`config.mk`:
```
export PLATFORM = ihp-sg13g2
export DESIGN_NAME = cpu
export DESIGN_NICKNAME = d
export VERILOG_FILES = /design/src/rtl/cpu_pkg.sv /design/src/rtl/cpu_alu.sv /design/src/rtl/cpu.sv
export SDC_FILE = /design/constraint.sdc
export NUM_CORES = 1
export LEC_CHECK = 0
export BUFFER_PORTS_ARGS = -buffer_cell sg13g2_buf_2
export CAP_MARGIN = 20
export CORE_ASPECT_RATIO = 0.8
export CORE_MARGIN = 20
export CORE_UTILIZATION = 35
export CTS_CLUSTER_SIZE = 8
export DETAILED_ROUTE_END_ITERATION = 10
export MAX_ROUTING_LAYER = Metal4
export PLACE_DENSITY = 0.62
export SLEW_MARGIN = 20
export SYNTH_ARGS = -nofsm -noshare
export SYNTH_HDL_FRONTEND = slang
export SYNTH_HIERARCHICAL = 1
export SYNTH_SLANG_ARGS = --single-unit
```
`constraint.sdc`:
```
create_clock -name clock -period 2.14 [get_ports clock]
set_input_delay 0.214 -clock clock [delete_from_list [all_inputs] [get_ports clock]]
set_output_delay 0.214 -clock clock [all_outputs]
set_load 0.01 [all_outputs]
```
`src/rtl/cpu_pkg.sv`:
```
// Shared encodings for the switch-board accumulator CPU.
package cpu_pkg;
    localparam logic [1:0] OP_ADD    = 2'b00;
    localparam logic [1:0] OP_SUB    = 2'b01;
    localparam logic [1:0] OP_STR    = 2'b10;
    localparam logic [1:0] OP_AND    = 2'b11;
    localparam logic       MODE_LOAD = 1'b0;
    localparam logic       MODE_EXEC = 1'b1;
endpackage

```
`src/rtl/cpu_alu.sv`:
```
// Combinational ALU: add with carry-out, subtract with borrow, pass-through, bitwise AND.
module cpu_alu
    import cpu_pkg::*;
#(
    parameter int WIDTH = 4
) (
    input  logic [WIDTH-1:0] a,
    input  logic [WIDTH-1:0] b,
    input  logic [1:0]       op,
    output logic [WIDTH-1:0] y,
    output logic             cout,
    output logic             y_zero
);
    logic [WIDTH:0] sum;

    assign sum = {1'b0, a} + {1'b0, b};

    always_comb begin
        y    = a;
        cout = 1'b0;
        case (op)
            OP_ADD: {cout, y} = sum;
            OP_SUB: begin
                y    = a - b;
                cout = (a < b);
            end
            OP_STR: y = a;
            OP_AND: y = a & b;
            default: y = a;
        endcase
    end

    assign y_zero = (y == '0);
endmodule

```
`src/rtl/cpu.sv`:
```
// Switch-driven accumulator CPU: LOAD an immediate nibble or EXECUTE an instruction
// against ACC and a 4-entry register file, one action per enabled clock edge.
module cpu
    import cpu_pkg::*;
#(
    parameter int WIDTH = 4
) (
    input  logic             clock,
    input  logic             reset_n,
    input  logic             SW1,
    input  logic             SW2,
    input  logic             SW3,
    input  logic             SW4,
    input  logic             operation,
    input  logic             enable,
    output logic [WIDTH-1:0] acc,
    output logic             carry,
    output logic             zero,
    output logic             done
);
    logic [3:0]       sw;
    logic [1:0]       op;
    logic [1:0]       rsel;
    logic [WIDTH-1:0] regs [4];
    logic [WIDTH-1:0] imm;
    logic [WIDTH-1:0] alu_y;
    logic             alu_cout;
    logic             alu_zero;

    assign sw   = {SW4, SW3, SW2, SW1};
    assign op   = sw[3:2];
    assign rsel = sw[1:0];
    assign imm  = WIDTH'(sw);

    cpu_alu #(.WIDTH(WIDTH)) u_alu (
        .a      (acc),
        .b      (regs[rsel]),
        .op     (op),
        .y      (alu_y),
        .cout   (alu_cout),
        .y_zero (alu_zero)
    );

    always_ff @(posedge clock) begin
        if (!reset_n) begin
            acc   <= '0;
            carry <= 1'b0;
            zero  <= 1'b1;
            done  <= 1'b0;
            for (int i = 0; i < 4; i++) regs[i] <= '0;
        end else if (enable) begin
            done <= 1'b1;
            if (operation == MODE_LOAD) begin
                acc  <= imm;
                zero <= (imm == '0);
            end else begin
                // STR only writes the register file; flags keep their value.
                case (op)
                    OP_ADD, OP_SUB: begin
                        acc   <= alu_y;
                        carry <= alu_cout;
                        zero  <= alu_zero;
                    end
                    OP_AND: begin
                        acc  <= alu_y;
                        zero <= alu_zero;
                    end
                    default: regs[rsel] <= acc;
                endcase
            end
        end else begin
            done <= 1'b0;
        end
    end
endmodule

```
==> key figures, run 1 <==
Setup path
  – Crit Path Class: flop to flop
  – Startpoint types: flop
  – Critical path endpoint category: flop
  – Critical path arrival: 1.89 ns
  – Crit-path max FO: 8
  – CP required: 2.21 ns

Timing
  – Clock skew: 0.002085 ns
  – Max Fclk: 550.6 MHz
  – Max-fanout violation count: 0
  – TNS Setup: 0 ns
  – Period minus WS final: 1.816 ns
  – Worst-Margin Slew: 0.3637 ns
  – Crit share post-route: 84.86%
  – Final setup viols: 0
  – Worst slew margin: 85.49%
  – Final hold vios: 0
  – Slack of the critical path: 0.3239 ns
  – RSZ-0062 raised after global routing: false
  – Max-slew violation count: 0

Finish
  – Share of cells above drive strength 1: 10.39%
  – Non-filler cells, final: 231
  – Layout area overhead: 10.17%
  – Post-layout util: 40.59%
  – Final net count: 240
  – Antenna diode count: 0

Clocking
  – Clock Sinks: 23
  – CTS root buffer: buf_4
  – Clock buffer depth: 2
  – Cts bufs inserted: 5
  – Post-CTS sizing: 0
  – CTS tree: built
  – Skew-Pair Late Insertion Delay: 0.20 ns
  – Clock H-tree levels: 2
  – Reg clk slew, reported paths: 0.05 ns
  – CTS Hold Buffers Added: 0
  – Setup bufs post-CTS: 0

GRT
  – Global-route wire length before repair: 8532 um
  – Total gr overflow: 0
  – Largest net degree at the start of global routing: 9
  – Tot GR Track Use: 5.901%
  – Vias in the first global route: 1460
  – Initial antenna violation count: 0

Synth
  – Syn Area/Cell: 16.30 um2
  – Largest cells by area after synthesis: dfrbpq_1 37%, mux2_1 13%, o21ai_1 6.0%
  – Yosys reg bits: 23
  – Most numerous cell in the Yosys netlist: dfrbpq_1
  – Area leader, netlist: dfrbpq_1
  – Top FF cell, synth: dfrbpq_1
  – Mapped cell area: 3032 um2
  – Post-synthesis sequential area ratio: 37.16%
  – Top cells by count, synth: 23 x dfrbpq_1, 21 x mux2_1, 20 x o21ai_1
  – Synth top area share: 37.16%
  – Syn. warnings: 4
  – Synth cell types: 31
  – Syn Inst Count: 186

Placement
  – PortBufs: 14
  – Post-Place Worst Slack: 0.1830 ns
  – Gpl congestion: 0.5805
  – Dpl cells: 225
  – Post-DP HPWL: 4182 um

Die
  – Initial core utilization: 36.84%
  – Die width: 144.1 um
  – Tapcells: 0
  – Num rows: 21
  – Die ar.: 17750 um2
  – CORE AREA: 8230 um2
  – Die H: 123.2 um
  – IO Count: 15

Routing
  – Total number of vias: 1375
  – Metal3 wire length: 2616 um
  – DR WL/cell: 23.07 um
  – 1st-iter DRT viols: 62
  – Metal2 WL: 2645 um
  – Final ANT Viol Nets: 0
  – Residual DRC: 0
  – DR vias/cell: 5.952
  – Metal4 wire len: 69 um
  – Routed WL: 5330 um
  – Drt first pass iters: 4

Job
  – Max Cap Viol: 0

Min path
  – Hold WC Path Type: input port to flop

Outcome
  – Status: complete, no violations

Power
  – Pwr/cell area: 257.3 nW/um2
  – LEAKAGE: 0.3133 uW
  – Worst vdd ir: 1.271 mV
power breakdown:
group | internal (uW) | switching, uW | total, uW
Sequential | 586 | 3.72 | 590
Combinational | 36.9 | 49.1 | 86.1
Clock | 87.6 | 95.8 | 184
placed cells by master (no fill, tap or decap):
| cell type | netlist | final |
|---|---|---|
| nor4_1 | 1 | 1 |
| buf_1 | 2 | 15 |
| mux2_1 | 21 | 21 |
| nand2_2 | 1 | 1 |
| mux4_1 | 4 | 4 |
| nor2_1 | 8 | 8 |
| nand2b_1 | 5 | 5 |
| or2_1 | 1 | 1 |
| nand3_1 | 3 | 3 |
| nor2b_1 | 6 | 6 |
| a21oi_1 | 7 | 7 |
| a21o_1 | 3 | 3 |
| a221oi_1 | 8 | 8 |
| buf_2 | 5 | 15 |
| xnor2_1 | 1 | 1 |
| and3_1 | 1 | 1 |
| or3_1 | 1 | 1 |
| o21ai_1 | 20 | 20 |
| xor2_1 | 1 | 1 |
| inv_1 | 13 | 14 |
| buf_4 | 3 | 5 |
| nand3b_1 | 2 | 2 |
| dfrbpq_1 | 23 | 23 |
| nor4_2 | 3 | 3 |
| nand4_1 | 4 | 4 |
| nand2_1 | 13 | 13 |
| tiehi | 1 | 23 |
| or4_1 | 4 | 4 |
| nor3_1 | 1 | 1 |
| and2_1 | 17 | 17 |
through the flow:
step	total power, uW	hold slack (ns)	cell area, um2
5_1_grt	893.1	0.2514	3340
6_report	859.3	0.2486	3340
3_3_place_gp	682.8	0.2913	3262
4_1_cts	867.0	0.2470	3340
2_1_floorplan	664.7	0.2721	3192
3_5_place_dp	683.0	0.2938	3262
sequential cells by signal, indices dropped and copies added (netlist names):
name   count
carry      1
done       1
acc        4
zero       1
regs      16
final timing paths:
check	start	cells after the start	end	slack, ns
worst min-delay path	enable	3	done	0.25
worst max-delay path	regs[2][0]	10	acc[3]	0.32
worst max register to register	regs[2][0]	10	acc[3]	0.32
worst min register to register	regs[3][1]	2	regs[3][1]	0.31
final cells by class:
class	instances	area, um2
Fill cell	534	4890
Inverter	13	70.76
Clock buffer	5	72.58
Clock inverter	1	5.443
Multi-Input combinational cell	136	1653
Sequential cell	23	1127
Tie cell	23	166.9
Timing Repair Buffer	30	244.9
per-layer routing:
metal   GRT usage (%)  share of wire, %  vias to the layer above
Metal1              -                 -                      748
Metal2          9.901                50                      609
Metal3          7.316                49                       18
Metal4              0               1.3                        0
Metal5              -                 0                        -
logic make-up after synthesis:
kind of cell	Yosys count	synth area share (%)
other	1	0.2394
and+or+nand+nor	71	22.80
DFF	23	37.16
xor gates and xnor gates	2	0.9575
buffers and inverters	26	8.079
AOI/OAI and AO/OA	38	13.17
muxes	25	17.59
worst max-delay path: stages (launching register included):
cell      delay, ns
dfrbpq_1       0.19
mux4_1         0.29
a21o_1         0.16
a221oi_1       0.25
o21ai_1        0.13
and2_1         0.09
a221oi_1       0.18
and2_1         0.13
mux2_1         0.09
nand4_1        0.11
o21ai_1        0.06
Note: power is estimated with default switching activity, not from simulation.
==> run 2, diff against run 1 <==
--- a/config.mk
+++ b/config.mk
@@ -5,6 +5,7 @@
 export SDC_FILE = /design/constraint.sdc
 export NUM_CORES = 1
 export LEC_CHECK = 0
+export ABC_AREA = 1
 export BUFFER_PORTS_ARGS = -buffer_cell sg13g2_buf_2
 export CAP_MARGIN = 20
 export CORE_ASPECT_RATIO = 0.8
==> constraint.sdc (replaced) <==
create_clock -name clock -period 1.75 [get_ports clock]
set_input_delay 0.175 -clock clock [delete_from_list [all_inputs] [get_ports clock]]
set_output_delay 0.175 -clock clock [all_outputs]
set_load 0.01 [all_outputs]
==> key figures, run 2 <==
Timing
  – Clock skew: 0.007703 ns (+0.005618 ns)
  – Max-fanout violation count: 0 (unchanged)
  – Final setup viols: 0 (unchanged)
  – Max-slew violation count: 0 (unchanged)
  – Slack of the critical path: 0.2214 ns (-0.1025 ns)
  – RSZ-0062 raised after global routing: false
  – TNS Setup: 0 ns (unchanged)
  – Worst slew margin: 84.14% (-1.4 points)
  – Period minus WS final: 1.529 ns (-0.2875 ns)
  – Max Fclk: 654.2 MHz (+19%)
  – Crit share post-route: 87.35% (+2.5 points)
  – Worst-Margin Slew: 0.3976 ns (+0.03385 ns)
  – Final hold vios: 0 (unchanged)

Synth
  – Largest cells by area after synthesis: dfrbpq_1 39%, nand2_1 14%, nand3_1 8.2%
  – Most numerous cell in the Yosys netlist: nand2_1
  – Synth cell types: 25 (-19%)
  – Syn Inst Count: 224 (+20%)
  – Top FF cell, synth: dfrbpq_1
  – Syn Area/Cell: 12.77 um2 (-22%)
  – Post-synthesis sequential area ratio: 39.38% (+2.2 points)
  – Synth top area share: 39.38% (+2.2 points)
  – Syn. warnings: 4 (unchanged)
  – Area leader, netlist: dfrbpq_1
  – Yosys reg bits: 23 (unchanged)
  – Top cells by count, synth: 56 x nand2_1, 26 x nand3_1, 23 x dfrbpq_1
  – Mapped cell area: 2861 um2 (-5.6%)

Finish
  – Commonest non-fill, non-tap cell in the layout: nand2_1
  – Biggest regs: regs x16, acc x4
  – Max reg flops: 16 (unchanged)
  – Share of cells above drive strength 1: 15.99% (+5.6 points)
  – Most frequent cells in the layout: 56 x nand2_1, 26 x nand3_1, 23 x inv_1, 23 x dfrbpq_1, 23 x tiehi
  – Final net count: 278 (+16%)
  – Largest register by flop count: regs
  – Post-layout util: 41.95% (+1.4 points)
  – Antenna diode count: 0 (unchanged)
  – Layout area overhead: 11.73%

Clocking
  – Clock H-tree levels: 2 (unchanged)
  – CTS root buffer: buf_4
  – Setup bufs post-CTS: 0 (unchanged)
  – CTS Hold Buffers Added: 0 (unchanged)
  – CTS tree: built
  – Cts bufs inserted: 5 (unchanged)
  – Clock buffer depth: 2 (unchanged)
  – Skew-Pair Late Insertion Delay: 0.20 ns (about the same)
  – Clock Sinks: 23 (unchanged)
  – Post-CTS sizing: 0 (unchanged)
  – Reg clk slew, reported paths: 0.05 ns (about the same)

GRT
  – Total gr overflow: 0 (unchanged)
  – Initial antenna violation count: 0 (unchanged)
  – Vias in the first global route: 1533 (+5.0%)
  – Busiest grt layer: Metal2
  – Grt Metal4 use: 0% (unchanged)
  – Metal3 usage: 8.862% (+1.5 points)
  – Largest net degree at the start of global routing: 9 (unchanged)
  – Tot GR Track Use: 6.455% (+0.55 points)
  – Metal2 usage: 9.646% (-0.25 points)
  – Global-route wire length before repair: 8726 um (+2.3%)

Outcome
  – Status: complete, no violations

Setup path
  – Crit path max-delay family: simple AND/OR/NAND/NOR gates
  – Critical path endpoint category: flop
  – Crit-path max FO: 4 (-4)
  – CP required: 1.83 ns (-0.38 ns)
  – Critical path buffers and inverters: 1 (+1)
  – Largest stage delay on the critical path: 0.21 ns (-0.08 ns)
  – Crit Path Class: flop to flop
  – Crit path max-delay cell type: a22oi_1
  – Critical path arrival: 1.61 ns (-0.28 ns)
  – Crit path cell chain: a21oi_1 -> a22oi_1 -> xnor2_1 -> nand2b_2 -> nand3_1 -> nand4_1 -> nor2_2 -> nor2b_2 -> inv_1 -> o21ai_1 -> nand2_1 -> nand3_1
  – Startpoint types: flop
  – CP dominant cell by count: nand3_1

Routing
  – 1st-iter DRT viols: 62 (unchanged)
  – Total number of vias: 1497 (+8.9%)
  – Routed WL: 5510 um (+3.4%)
  – DR vias/cell: 5.565 (-6.5%)
  – DR WL/cell: 20.48 um (-11%)
  – Final ANT Viol Nets: 0 (unchanged)
  – Residual DRC: 0 (unchanged)
  – Drt first pass iters: 4 (unchanged)

Die
  – Die H: 120.9 um (-1.9%)
  – CORE AREA: 7620 um2 (-7.4%)
  – Num rows: 20 (-4.8%)
  – Die width: 141.1 um (-2.1%)
  – Tapcells: 0 (unchanged)
  – Initial core utilization: 37.55% (+0.71 points)
  – IO Count: 15 (unchanged)
  – Die ar.: 17050 um2 (-3.9%)

Power
  – LEAKAGE: 0.2834 uW (-9.5%)
  – Worst vdd ir: 3.194 mV (+150%)
  – Pwr/cell area: 352.5 nW/um2 (+37%)

Placement
  – Post-DP HPWL: 4455 um (+6.5%)
  – Gpl congestion: 0.5878 (+1.3%)
  – Post-Place Worst Slack: 0.08720 ns (-0.09582 ns)
  – PortBufs: 14 (unchanged)

Min path
  – Hold WC Path Type: input port to flop

Job
  – Max Cap Viol: 0 (unchanged)
[run 2: final timing paths]
kind / from / endpoint / slack, ns / cells after the start
min: enable / done / 0.20 / 3
max: regs[1][1] / zero / 0.22 / 12
max reg2reg: regs[1][1] / zero / 0.22 / 12
min reg2reg: regs[3][2] / regs[3][2] / 0.30 / 2
[run 2: power by group]
group / switching [uW] / internal, uW / total, uW
Clock: 120 / 107 / 227
Combinational: 103 / 59.8 / 163
Sequential: 11.5 / 726 / 737
Total: 234 / 893 / 1130
[run 2: layer usage]
metal | routed length [um] | up-vias | share of wire (%)
Metal1 | - | 810 | -
Metal2 | 2572 | 665 | 47
Metal3 | 2859 | 22 | 52
Metal4 | 78 | 0 | 1.4
Metal5 | 0 | - | 0
[run 2: cell type report]
type,instances,area (um2)
tie,23,166.9
clock buffer,5,72.58
fill,507,4424
multi-input combinational,165,1453
inverter,28,170.6
timing repair buffer,24,201.4
sequential,23,1127
clock inverter,1,5.443
[run 2: tightest hold or removal path: stages]
cell     delay [ns]
buf_2          0.08
nand2_2        0.06
inv_4          0.04
[run 2: per-stage QoR]
stage                     hold WS (ns)  area (um2)  std cells  power [uW]
after floorplan                 0.2701        3021        246       862.7
after global placement          0.2934        3119        263       907.3
after detailed placement        0.2920        3119        263       907.5
after CTS                       0.1900        3197        269        1131
after global routing            0.1964        3197        269        1169
final                           0.1963        3197        269        1127
[run 2: logic make-up (layout without fill, tap and decap cells)]
logic type                Yosys count  count (layout)  synth area share, %
other                               1              23               0.2537
xor gates and xnor gates            3               3                1.522
buffers and inverters              35              58                9.576
and+or+nand+nor                   123             123                36.59
AOI/OAI and AO/OA                  39              39                12.68
DFF                                23              23                39.38
==> run 3, diff against run 2 <==
--- a/config.mk
+++ b/config.mk
@@ -8,13 +8,15 @@
 export ABC_AREA = 1
 export BUFFER_PORTS_ARGS = -buffer_cell sg13g2_buf_2
 export CAP_MARGIN = 20
+export CELL_PAD_IN_SITES_DETAIL_PLACEMENT = 0
+export CELL_PAD_IN_SITES_GLOBAL_PLACEMENT = 1
 export CORE_ASPECT_RATIO = 0.8
 export CORE_MARGIN = 20
 export CORE_UTILIZATION = 35
 export CTS_CLUSTER_SIZE = 8
 export DETAILED_ROUTE_END_ITERATION = 10
 export MAX_ROUTING_LAYER = Metal4
-export PLACE_DENSITY = 0.62
+export PLACE_DENSITY = 0.74
 export SLEW_MARGIN = 20
 export SYNTH_ARGS = -nofsm -noshare
 export SYNTH_HDL_FRONTEND = slang
==> key figures, run 3 (synthesis gave the netlist of run 2 again) <==
Outcome
  – Status: complete, no violations

Clocking
  – Setup bufs post-CTS: 0 (unchanged)
  – Skew-Pair Late Insertion Delay: 0.20 ns (about the same)
  – Clock H-tree levels: 2 (unchanged)
  – CTS root buffer: buf_4
  – Post-CTS sizing: 0 (unchanged)
  – Cts bufs inserted: 5 (unchanged)
  – Clock buffer depth: 2 (unchanged)
  – Clock Sinks: 23 (unchanged)
  – CTS tree: built
  – CTS Hold Buffers Added: 0 (unchanged)
  – Reg clk slew, reported paths: 0.06 ns (about the same)

Timing
  – Slack of the critical path: 0.1916 ns (-0.02983 ns)
  – Final hold vios: 0 (unchanged)
  – Period minus WS final: 1.558 ns (+0.02983 ns)
  – Max Fclk: 641.7 MHz (-1.9%)
  – TNS Setup: 0 ns (unchanged)
  – Crit share post-route: 89.05% (+1.7 points)
  – Clock skew: 0.01045 ns (+0.002749 ns)
  – Max-fanout violation count: 0 (unchanged)
  – Worst-Margin Slew: 0.3762 ns (-0.02134 ns)
  – Final setup viols: 0 (unchanged)
  – Worst slew margin: 84.99% (+0.85 points)
  – RSZ-0062 raised after global routing: false
  – Max-slew violation count: 0 (unchanged)

Setup path
  – Crit Path Class: input port to flop
  – Startpoint types: input port
  – Crit-path max FO: 8 (+4)
  – CP required: 1.82 ns (about the same)
  – Critical path arrival: 1.63 ns (+0.02 ns)
  – Critical path endpoint category: flop

Routing
  – Metal4 wire len: 211 um (+170%)
  – Final ANT Viol Nets: 0 (unchanged)
  – DR WL/cell: 21.42 um (+4.6%)
  – 1st-iter DRT viols: 54 (-13%)
  – DR vias/cell: 5.438 (-2.3%)
  – Routed WL: 5825 um (+5.7%)
  – Residual DRC: 0 (unchanged)
  – Drt first pass iters: 4 (unchanged)
  – Metal3 wire length: 2975 um (+4.1%)
  – Metal2 WL: 2637 um (+2.5%)
  – Total number of vias: 1479 (-1.2%)

Die
  – CORE AREA: 7620 um2 (unchanged)
  – Initial core utilization: 37.55% (unchanged)
  – Tapcells: 0 (unchanged)
  – IO Count: 15 (unchanged)
  – Num rows: 20 (unchanged)
  – Die width: 141.1 um (unchanged)
  – Die H: 120.9 um (unchanged)
  – Die ar.: 17050 um2 (unchanged)

Finish
  – Final net count: 281 (+1.1%)
  – Most frequent cells in the layout: 56 x nand2_1, 26 x nand3_1, 23 x inv_1, 23 x dfrbpq_1, 23 x tiehi
  – Filler cells: 502 (-0.99%)
  – Largest register by flop count: regs
  – Layout area overhead: 13.00%
  – Biggest regs: regs x16, acc x4
  – Post-layout util: 42.43% (+0.48 points)
  – Share of cells above drive strength 1: 15.81% (-0.18 points)
  – Flip-flop and latch area: 1127 um2 (unchanged)
  – Area of the multi-input gates: 1453 um2 (unchanged)
  – Max reg flops: 16 (unchanged)
  – Commonest non-fill, non-tap cell in the layout: nand2_1
  – Antenna diode count: 0 (unchanged)

GRT
  – Total gr overflow: 0 (unchanged)
  – Global-route wire length before repair: 9007 um (+3.2%)
  – Tot GR Track Use: 6.818% (+0.36 points)
  – Vias in the first global route: 1525 (-0.52%)
  – Largest net degree at the start of global routing: 9 (unchanged)
  – Initial antenna violation count: 0 (unchanged)

Placement
  – Gpl congestion: 0.5698 (-3.1%)
  – Post-Place Worst Slack: 0.03159 ns (-0.05562 ns)
  – Post-DP HPWL: 4630 um (+3.9%)
  – PortBufs: 14 (unchanged)

Job
  – Max Cap Viol: 0 (unchanged)

Power
  – Pwr/cell area: 352.7 nW/um2 (about the same)
  – LEAKAGE: 0.2803 uW (-1.1%)
  – Worst vdd ir: 3.033 mV (-5.0%)

Min path
  – Hold WC Path Type: input port to flop
run 3: cell count changes in the layout (fill, tap and decap cells not counted), sizes merged:
cell / change
buf: +3
run 3: final timing paths:
| path | to | startpoint | cells past startpoint | slack (ns) |
|---|---|---|---|---|
| max | zero | SW1 | 15 | 0.19 |
| min reg2reg | regs[0][0] | regs[0][0] | 2 | 0.30 |
| max reg2reg | zero | regs[2][1] | 12 | 0.20 |
| min | done | enable | 3 | 0.18 |
run 3: layout make-up:
| cell class | count | share of cell area [%] |
|---|---|---|
| repair buffers | 27 | 7.351 |
| clock buffers | 5 | 2.245 |
| inverters | 28 | 5.275 |
| flip-flops and latches | 23 | 34.85 |
| tie cells | 23 | 5.163 |
| multi-input cells | 165 | 44.95 |
| clock inverters | 1 | 0.1684 |
run 3: metal layers:
| layer | share of wire, % | global-route usage, % | up-vias |
|---|---|---|---|
| Metal5 | 0 | - | - |
| Metal2 | 45 | 10.61 | 640 |
| Metal4 | 3.6 | 0.1132 | 0 |
| Metal1 | - | - | 812 |
| Metal3 | 51 | 8.966 | 27 |
run 3: report_power, final:
part / switching (uW) / internal, uW
clock: 130 / 107
sequential: 12.2 / 725
combinational: 104 / 62.2
run 3: per-stage QoR:
stage | hold slack, ns | instance area, um2 | power (uW) | instances
finish | 0.1850 | 3233 | 1140 | 272
global route | 0.1761 | 3233 | 1183 | 272
CTS | 0.1796 | 3233 | 1148 | 272
detailed placement | 0.2887 | 3155 | 912.8 | 266
global placement | 0.2888 | 3155 | 913.2 | 266
floorplan | 0.2701 | 3021 | 862.7 | 246
run 3: worst max-delay path: stages:
cell and delay [ns]:
buf_2 0.10, inv_2 0.06, buf_8 0.08, nand2_1 0.06, a22oi_1 0.19, xnor2_1 0.21, nand2b_2 0.11, nand3_1 0.08
nand4_1 0.15, nor2_2 0.08, nor2b_2 0.11, inv_1 0.04, o21ai_1 0.09, nand2_1 0.06, nand3_1 0.04
